[config.mk]
export PLATFORM = ihp-sg13g2
export DESIGN_NAME = digdug_custom_io_ctrl
export DESIGN_NICKNAME = d
export VERILOG_FILES = /design/src/rtl/digdug_io_pkg.sv /design/src/rtl/digdug_credit_ctr.sv /design/src/rtl/digdug_custom_io_ctrl.sv
export SDC_FILE = /design/constraint.sdc
export NUM_CORES = 1
export LEC_CHECK = 0
export BUFFER_PORTS_ARGS = -buffer_cell sg13g2_buf_2
export CAP_MARGIN = 15
export CORE_MARGIN = 25
export CORE_UTILIZATION = 35
export CTS_CLUSTER_DIAMETER = 150
export DETAILED_ROUTE_END_ITERATION = 8
export GPL_TIMING_DRIVEN = 0
export SYNTH_ARGS = -nofsm -noshare
export SYNTH_HDL_FRONTEND = slang
export SYNTH_SLANG_ARGS = --single-unit
export TNS_END_PERCENT = 100
[constraint.sdc]
create_clock -name CL -period 2.4 [get_ports CL]
set_input_delay 0.24 -clock CL [delete_from_list [all_inputs] [get_ports CL]]
set_output_delay 0.24 -clock CL [all_outputs]
set_load 0.02 [all_outputs]
[src/rtl/digdug_io_pkg.sv]
// ============================================================================
// Module  : digdug_io_pkg
// Purpose : Shared constants and types for the Dig Dug custom I/O controller.
// Revision: 1.0 - initial release
// ============================================================================
`default_nettype none

package digdug_io_pkg;

   localparam logic [7:0] CTRL_IDLE  = 8'h10;
   localparam logic [7:0] CMD_SWITCH = 8'h01;
   localparam logic [7:0] CMD_CREDIT = 8'h02;

   localparam int INP0_COIN1  = 0;
   localparam int INP0_COIN2  = 1;
   localparam int INP0_START1 = 2;
   localparam int INP0_START2 = 3;

   typedef enum logic {
      MODE_SWITCH = 1'b0,
      MODE_CREDIT = 1'b1
   } mode_t;

   typedef enum logic [1:0] {
      IDX_0 = 2'd0,
      IDX_1 = 2'd1,
      IDX_2 = 2'd2
   } idx_t;

   function automatic idx_t idx_next(input idx_t i);
      case (i)
         IDX_0:   return IDX_1;
         IDX_1:   return IDX_2;
         default: return IDX_0;
      endcase
   endfunction

endpackage

`default_nettype wire

[src/rtl/digdug_credit_ctr.sv]
// ============================================================================
// Module  : digdug_credit_ctr
// Purpose : BCD credit counter sampled on VBLK rising edges (coins, starts).
// Revision: 1.0 - initial release
// ============================================================================
`default_nettype none

module digdug_credit_ctr #(
   parameter logic [7:0] CREDIT_MAX = 8'h99
) (
   input  logic       CL,
   input  logic       RESET,
   input  logic       i_vblk,
   input  logic       i_enable,
   input  logic       i_coin1_n,
   input  logic       i_coin2_n,
   input  logic       i_start1_n,
   input  logic       i_start2_n,
   output logic [7:0] o_credits
);

   logic       r_vblk_d;
   logic [3:0] r_sw_prev;
   logic [7:0] r_credits;

   logic       w_vblk_rise;
   logic [3:0] w_sw;
   logic [3:0] w_fall;
   logic [7:0] w_after_add;
   logic [7:0] w_credits_next;

   function automatic logic [7:0] bcd_inc_sat(input logic [7:0] v);
      if (v >= CREDIT_MAX)
         return CREDIT_MAX;
      if (v[3:0] >= 4'd9)
         return {v[7:4] + 4'd1, 4'd0};
      return {v[7:4], v[3:0] + 4'd1};
   endfunction

   function automatic logic [7:0] bcd_dec(input logic [7:0] v);
      if (v[3:0] == 4'd0)
         return {v[7:4] - 4'd1, 4'd9};
      return {v[7:4], v[3:0] - 4'd1};
   endfunction

   assign w_vblk_rise = i_vblk & ~r_vblk_d;
   assign w_sw        = {i_start2_n, i_start1_n, i_coin2_n, i_coin1_n};
   // Inputs are active-low, so a press is a 1->0 transition between samples.
   assign w_fall      = r_sw_prev & ~w_sw;

   always_comb begin
      w_after_add = r_credits;
      if (w_fall[0])
         w_after_add = bcd_inc_sat(w_after_add);
      if (w_fall[1])
         w_after_add = bcd_inc_sat(w_after_add);

      w_credits_next = w_after_add;
      if (w_fall[2] && (w_after_add >= 8'h01))
         w_credits_next = bcd_dec(w_after_add);
      else if (w_fall[3] && (w_after_add >= 8'h02))
         w_credits_next = bcd_dec(bcd_dec(w_after_add));
   end

   always_ff @(posedge CL or posedge RESET) begin
      if (RESET) begin
         r_vblk_d  <= 1'b0;
         r_sw_prev <= 4'hF;
         r_credits <= 8'h00;
      end else begin
         r_vblk_d <= i_vblk;
         if (w_vblk_rise) begin
            r_sw_prev <= w_sw;
            if (i_enable)
               r_credits <= w_credits_next;
         end
      end
   end

   assign o_credits = r_credits;

endmodule

`default_nettype wire

[src/rtl/digdug_custom_io_ctrl.sv]
// ============================================================================
// Module  : digdug_custom_io_ctrl
// Purpose : 06xx-style bus/NMI controller with 51xx/53xx-style input reads.
// Revision: 1.0 - initial release
// ============================================================================
`default_nettype none

module digdug_custom_io_ctrl
   import digdug_io_pkg::*;
#(
   parameter int         NMI_UNIT   = 256,
   parameter logic [7:0] CREDIT_MAX = 8'h99
) (
   input  logic       CL,
   input  logic       RESET,
   input  logic       VBLK,
   input  logic [7:0] INP0,
   input  logic [7:0] INP1,
   input  logic [7:0] DSW0,
   input  logic [7:0] DSW1,
   input  logic       CS,
   input  logic       WR,
   input  logic [4:0] AD,
   input  logic [7:0] DI,
   output logic [7:0] DO,
   output logic       NMI
);

   localparam int CNT_W = $clog2(7 * NMI_UNIT + 1);

   logic [7:0]       r_ctrl;
   mode_t            r_mode;
   idx_t             r_idx;
   logic [CNT_W-1:0] r_cnt;
   logic             r_nmi;
   logic             r_data_rd_d;
   logic             r_data_acc_d;

   logic             w_ctrl_wr;
   logic             w_data_wr;
   logic             w_data_rd;
   logic             w_data_acc;
   logic             w_rd_end;
   logic             w_acc_end;
   logic [2:0]       w_period;
   logic             w_nmi_en;
   logic [CNT_W-1:0] w_terminal;
   logic             w_wrap;
   logic [7:0]       w_credits;
   logic             w_unused;

   assign w_ctrl_wr  = CS &  WR &  AD[4];
   assign w_data_wr  = CS &  WR & ~AD[4];
   assign w_data_rd  = CS & ~WR & ~AD[4];
   assign w_data_acc = CS & ~AD[4];
   assign w_rd_end   = r_data_rd_d  & ~w_data_rd;
   assign w_acc_end  = r_data_acc_d & ~w_data_acc;
   assign w_unused   = ^AD[3:0];

   assign w_period   = r_ctrl[7:5];
   assign w_nmi_en   = (w_period != 3'd0);
   assign w_terminal = CNT_W'({29'd0, w_period} * 32'(NMI_UNIT) - 32'd1);
   assign w_wrap     = w_nmi_en && (r_cnt == w_terminal);

   always_ff @(posedge CL or posedge RESET) begin
      if (RESET) begin
         r_ctrl       <= CTRL_IDLE;
         r_mode       <= MODE_SWITCH;
         r_idx        <= IDX_0;
         r_cnt        <= '0;
         r_nmi        <= 1'b0;
         r_data_rd_d  <= 1'b0;
         r_data_acc_d <= 1'b0;
      end else begin
         r_data_rd_d  <= w_data_rd;
         r_data_acc_d <= w_data_acc;

         if (w_ctrl_wr) begin
            r_ctrl <= DI;
            r_cnt  <= '0;
            r_nmi  <= 1'b0;
            r_idx  <= IDX_0;
         end else begin
            if (w_nmi_en)
               r_cnt <= w_wrap ? '0 : r_cnt + 1'b1;

            // An access end clears NMI even when the period wraps that cycle.
            if (w_acc_end)
               r_nmi <= 1'b0;
            else if (w_wrap)
               r_nmi <= 1'b1;

            if (w_rd_end)
               r_idx <= idx_next(r_idx);
         end

         if (w_data_wr && r_ctrl[0] && !r_ctrl[4]) begin
            if (DI == CMD_SWITCH)
               r_mode <= MODE_SWITCH;
            else if (DI == CMD_CREDIT)
               r_mode <= MODE_CREDIT;
         end
      end
   end

   digdug_credit_ctr #(
      .CREDIT_MAX (CREDIT_MAX)
   ) u_credit_ctr (
      .CL         (CL),
      .RESET      (RESET),
      .i_vblk     (VBLK),
      .i_enable   (r_mode == MODE_CREDIT),
      .i_coin1_n  (INP0[INP0_COIN1]),
      .i_coin2_n  (INP0[INP0_COIN2]),
      .i_start1_n (INP0[INP0_START1]),
      .i_start2_n (INP0[INP0_START2]),
      .o_credits  (w_credits)
   );

   always_comb begin
      DO = 8'hFF;
      if (AD[4]) begin
         DO = r_ctrl;
      end else if (r_ctrl[1:0] == 2'b01) begin
         case (r_idx)
            IDX_0:   DO = (r_mode == MODE_CREDIT) ? w_credits : ~INP0;
            IDX_1:   DO = {3'b000, ~INP1[4:0]};
            default: DO = {5'b00000, ~INP1[7:5]};
         endcase
      end else if (r_ctrl[1:0] == 2'b10) begin
         case (r_idx)
            IDX_0:   DO = DSW0;
            IDX_1:   DO = DSW1;
            default: DO = 8'h00;
         endcase
      end
   end

   assign NMI = r_nmi;

endmodule

`default_nettype wire

==> results of run 1 <==
[power breakdown]
| group | total [mW] | internal (mW) | switching (mW) |
|---|---|---|---|
| clock network | 0.282 | 0.140 | 0.142 |
| logic | 0.983 | 0.415 | 0.568 |
| registers | 1.09 | 1.03 | 0.0648 |
[worst max-delay path, delay by kind of cell, from the launching register on]
| family | cells | cell delay, ns |
|---|---|---|
| buffers and inverters | 4 | 0.46 |
| AO/OA/AOI/OAI | 4 | 0.61 |
| AND/OR/NAND/NOR | 4 | 0.73 |
| XOR/XNOR | 1 | 0.11 |
| flip-flops | 1 | 0.20 |
[registers in the layout, indices dropped and copies added (netlist names)]
register and flops:
r_cnt 11, u_credit_ctr.o_credits 8, r_data_rd_d 1, r_ctrl 8
NMI 1, r_data_acc_d 1, u_credit_ctr.r_sw_prev 4, r_mode 1
u_credit_ctr.r_vblk_d 1, r_idx 2
[final timing paths]
kind | from | endpoint | slack [ns] | cells after the start
min in group asynchronous | RESET | r_cnt[9] | 0.39 | 3
max reg2reg | u_credit_ctr.o_credits[0] | u_credit_ctr.o_credits[4] | 0.17 | 13
min | VBLK | u_credit_ctr.r_vblk_d | 0.10 | 1
max | u_credit_ctr.o_credits[0] | u_credit_ctr.o_credits[4] | 0.17 | 13
min reg2reg | u_credit_ctr.r_sw_prev[3] | u_credit_ctr.r_sw_prev[3] | 0.29 | 2
max in group asynchronous | RESET | u_credit_ctr.o_credits[4] | 1.44 | 5
[cells in the final DEF, fill, tap and decap left out, drive strengths merged, types with 10 or more instances in the layout]
master,count
dfrbpq,38
a22oi,12
mux2,10
and2,12
inv,22
a21oi,44
o21ai,51
buf,129
nor2,34
nand3,12
nand2,46
nor3,25
nand2b,14
a221oi,10
[per-stage QoR]
step	hold slack, ns	utilization [%]	cells
after CTS	0.0960	41.9	515
after global routing	0.0773	41.9	515
final	0.104	41.9	515
after global placement	0.277	39.7	477
after detailed placement	0.284	40.9	504
after floorplan	0.261	-	423
[cell families (layout without fill, tap and decap cells)]
kind of cell	after synthesis	after routing
AOI/OAI and AO/OA	125	125
xor gates and xnor gates	10	10
buffers and inverters	59	151
DFF	38	38
muxes	10	10
and+or+nand+nor	181	181
[Yosys cell counts]
library cell / number
and2_1: 12
nor2_2: 1
or3_1: 2
mux2_1: 10
nor2b_1: 5
a22oi_1: 12
and3_1: 4
nand3b_1: 3
a221oi_1: 10
nor4_2: 3
inv_1: 20
nand4_1: 5
nand2b_1: 14
buf_1: 31
nor2_1: 33
a21o_1: 8
or2_1: 8
or4_1: 5
nand3_1: 12
nor3_1: 23
nor4_1: 3
nand2_1: 46
xnor2_1: 5
buf_4: 1
nor3_2: 2
buf_2: 5
xor2_1: 5
a21oi_1: 44
o21ai_1: 51
dfrbpq_1: 38
buf_8: 2
[area by class of cell]
class                           count  area (um2)
Fill cell                         992        8770
Multi-Input combinational cell    326        3190
Sequential cell                    38        1860
Timing Repair Buffer               81         686
Buffer                             39         332
Clock buffer                        9         131
Inverter                           20         109
Clock inverter                      2        10.9
[per-layer routing]
metal	vias to the layer above	part of all wire, %	track usage, %	wire (um)
Metal1	1690	-	-	-
Metal2	1501	51	14.3	6730
Metal3	70	46	9.29	6010
Metal4	7	2.3	0	305
Metal5	-	0.28	0	36
==> flow_metrics.tcl, run 1 <==
set metrics [dict create \
    outcome "finished clean" \
    drive_gt1_share_pct 15.0 \
    drt_wl_total_mm 13.1 \
    htreeDepth 3 \
    insertion_delay_ns 0.23 \
    cap_violations 0 \
    cpPeakStageDelay_ns 0.26 \
    critPathKind "flip-flop to flip-flop" \
    synth_xor_area_share_pct 2.64 \
    ys_seq_area_share_pct 33.9 \
    antenna_left 0 \
    p_per_area_mw_per_mm2 373 \
    drv_fanout 0 \
    rows 32 \
    total_power_mw 2.36 \
    design_area_mm2 0.00632 \
    fp.coreArea_mm2 0.0151 \
    hpwl_mm 10.7 \
    finalClockSkew_ns 0.00351 \
    yosysWarnings 1 \
    drt_iter0_drc 200 \
    io_pins 59 \
    synth_simple_gate_area_share_pct 29.6 \
    synth_comb_area_leader "simple AND/OR/NAND/NOR gates" \
    cts_setup_buffers 0 \
    critPathLaunchType "flip-flop" \
    min_path_type "input pin to flip-flop" \
    yosys-top-cells-area "dfrbpq_1 (34%), o21ai_1 (8.4%), a21oi_1 (7.3%)" \
    clockBufferDepth 2 \
    first_global_vias 3297 \
    ys_ff_latch 38 \
    synth_compound_area_share_pct 22.5 \
    synthCells 423 \
    cp_max_fo 8 \
    synth_top_area_share_pct 33.9 \
    slowest_stage "nor4_2" \
    worstMarginPinSlew_ns 0.323 \
    ir_worst_vdd_uv 3970 \
    cts.sinks 38 \
    rsz0062_at_grt "no" \
    cts_tree "done" \
    setup_violations 0 \
    finalWorstSetupSlack_ns 0.169 \
    fin_crit_ns 2.23 \
    die_h_um 175 \
    yosysTopAreaCell "dfrbpq_1" \
    wl_per_cell_um 25.4 \
    antenna_found_initial 0 \
    place_congestion 0.573 \
    postCtsHoldBufs 0 \
    slew_viol_final 0 \
    antenna_cells 0 \
    numCtsBuffers 9 \
    num_tap_cells 0 \
    route.vias.total 3268 \
    drc 0 \
    grt_max_degree 9 \
    cts_root_buf "buf_4" \
    crit_required_ns 2.49 \
    grt-ovfl-total 0 \
    port_buffers 54 \
    worstPathArrival_ns 2.32 \
    syn_to_final_growth_pct 15.1 \
    relSlewSlack_pct 87.1 \
    die_width_um 175 \
    dp_slack_ns 0.216 \
    setup_tns_ns 0 \
    grt_pass1_wl_mm 20.7 \
    placement.cell_area_mm2 0.00618 \
    start_util_pct 36.4 \
    cts_resized 0 \
    finalNetCount 565 \
    synth_mux_area_share_pct 3.30 \
    grt_use_total_pct 5.76 \
    hold_viol 0 \
    path_cells "buf_8, buf_1, nor3_2, o21ai_1, a22oi_1, a21o_1, buf_1, or4_1, buf_4, nor4_2, nor3_1, xnor2_1, o21ai_1" \
    avgSynthCellArea_um2 13.0 \
    p_leak_nw 564 \
    cp-end-kind "flip-flop" \
    syn_area_mm2 0.00550 \
    drt-vias-per-instance 6.35 \
    clk_pin_slew_worst_paths_ns 0.04 \
    period_share_pct 93.0 \
    dieArea_mm2 0.0307 \
    yosysUniqueCellTypes 31 \
    drt_pass1_iterations 5 \
    syn_nets 473 \
    fmax_ghz 0.448 \
]
Power figures use the tool's default switching activity.
==> run 2: changes to the inputs <==
- CORE_UTILIZATION: 35 -> 57
- PLACE_DENSITY: default -> 0.81
==> flow_metrics.tcl, run 2 (synthesis results as in run 1) <==
set metrics [dict create \
    outcome "finished clean" \
    critPathKind "flip-flop to flip-flop" \
    route.vias.total 3410 \
    grt-ovfl-total 0 \
    design_area_mm2 0.00635 \
    cap_violations 0 \
    p_per_area_mw_per_mm2 375 \
    finalNetCount 568 \
    num_tap_cells 0 \
    slew_viol_final 0 \
    antenna_cells 0 \
    fin_crit_ns 2.21 \
    setup_tns_ns 0 \
    regMostFlops "r_cnt" \
    ir_worst_vdd_uv 4880 \
    p_leak_nw 208 \
    critPathLaunchType "flip-flop" \
    worstMarginPinSlew_ns 0.386 \
    syn_to_final_growth_pct 15.5 \
    drive_gt1_share_pct 15.1 \
    dieArea_mm2 0.0220 \
    cpPeakStageDelay_ns 0.27 \
    cp_max_fo 8 \
    layout_common_cells "buf_2 (60), buf_1 (60), o21ai_1 (51)" \
    grt_use_total_pct 8.23 \
    drt-vias-per-instance 6.58 \
    clk_pin_slew_worst_paths_ns 0.05 \
    place_congestion 0.579 \
    drt_pass1_iterations 4 \
    cts.sinks 38 \
    postCtsHoldBufs 0 \
    cts_root_buf "buf_4" \
    io_pins 59 \
    hpwl_mm 10.7 \
    fin_util_pct 68.9 \
    rows 25 \
    wirelength_metal2_mm 6.30 \
    htreeDepth 3 \
    port_buffers 54 \
    hold_ws_ns 0.107 \
    start_util_pct 59.7 \
    fp.coreArea_mm2 0.00921 \
    drc 0 \
    insertion_delay_ns 0.22 \
    crit_required_ns 2.51 \
    min_path_type "input pin to flip-flop" \
    setup_violations 0 \
    cts_resized 0 \
    fmax_ghz 0.452 \
    multi_input_comb_area_mm2 0.00319 \
    rsz0062_at_grt "no" \
    first_global_vias 3339 \
    layout.area.seq_mm2 0.00186 \
    wl_metal4_um 669 \
    period_share_pct 92.2 \
    path_cells "buf_8, buf_1, nor3_2, o21ai_1, a22oi_1, a21o_1, buf_1, or4_1, buf_4, nor4_2, nor3_1, a21o_1, mux2_1" \
    grt_pass1_wl_mm 20.8 \
    die_h_um 148 \
    largest_reg_flops 11 \
    antenna_left 0 \
    hold_viol 0 \
    clockBufferDepth 2 \
    wl_per_cell_um 25.8 \
    drt_wl_total_mm 13.3 \
    antenna_found_initial 0 \
    die_width_um 148 \
    grt_max_degree 9 \
    total_power_mw 2.38 \
    numCtsBuffers 9 \
    worstPathArrival_ns 2.32 \
    cp_num_buf_inv 4 \
    slowest_stage "nor4_2" \
    dr_wl_metal3_mm 6.35 \
    drt_iter0_drc 285 \
    relSlewSlack_pct 84.6 \
    n_fill_cell 488 \
    cp-end-kind "flip-flop" \
    drv_fanout 0 \
    crit_family "simple AND/OR/NAND/NOR gates" \
    placement.cell_area_mm2 0.00618 \
    cts_tree "done" \
    finalClockSkew_ns 0.0106 \
]
==> run 2: cell count changes in the layout (fill, tap and decap cells not counted) <==
cell,delta
buf_2,+1
buf_1,+2
==> run 2: worst reg2reg max path, stage delays in order, from the launching register on <==
cell and delay, ns:
dfrbpq_1 0.20, buf_8 0.08, buf_1 0.16, nor3_2 0.10
o21ai_1 0.20, a22oi_1 0.12, a21o_1 0.14, buf_1 0.13
or4_1 0.23, buf_4 0.09, nor4_2 0.27, nor3_1 0.11
a21o_1 0.14, mux2_1 0.11
==> run 2: worst paths after layout <==
path,from,to,slack [ns],depth (start not counted)
setup / recovery,u_credit_ctr.o_credits[0],u_credit_ctr.o_credits[0],0.19,13
hold / removal,VBLK,u_credit_ctr.r_vblk_d,0.11,1
setup reg to reg,u_credit_ctr.o_credits[0],u_credit_ctr.o_credits[0],0.19,13
hold reg to reg,NMI,NMI,0.30,2
max in group asynchronous,RESET,r_ctrl[0],1.64,4
min in group asynchronous,RESET,r_ctrl[7],0.44,3
==> run 2: timing repair <==
| item | in CTS | in global routing |
|---|---|---|
| hold endpoints to repair | 0 | 0 |
| setup endpoints to repair | 0 | 3 |
| setup buffers | 0 | 3 |
==> run 2: final cells by class <==
type	instances	area share, %
clock buffers	9	2.06
clock inverters	2	0.172
flip-flops and latches	38	29.3
repair buffers	84	11.2
multi-input cells	326	50.3
inverters	20	1.72
plain buffers	39	5.23
==> run 2: through the flow <==
step / std cells / setup WS (ns)
3_3_place_gp: 477 / 0.348
3_5_place_dp: 504 / 0.182
2_1_floorplan: 423 / 0.663
6_report: 518 / 0.188
4_1_cts: 515 / 0.157
5_1_grt: 518 / 0.0170
==> run 2: power by group <==
part	internal (mW)	total (mW)	switching (mW)
clock network	0.140	0.288	0.148
logic	0.421	1.00	0.581
registers	1.03	1.09	0.0642
==> run 2: layer usage <==
metal / share of wire, % / global-route usage [%] / vias to the layer above
Metal3: 48 / 14.2 / 135
Metal5: 0.24 / 0 / -
Metal2: 47 / 19.2 / 1579
Metal1: - / - / 1692
Metal4: 5.0 / 0.126 / 4
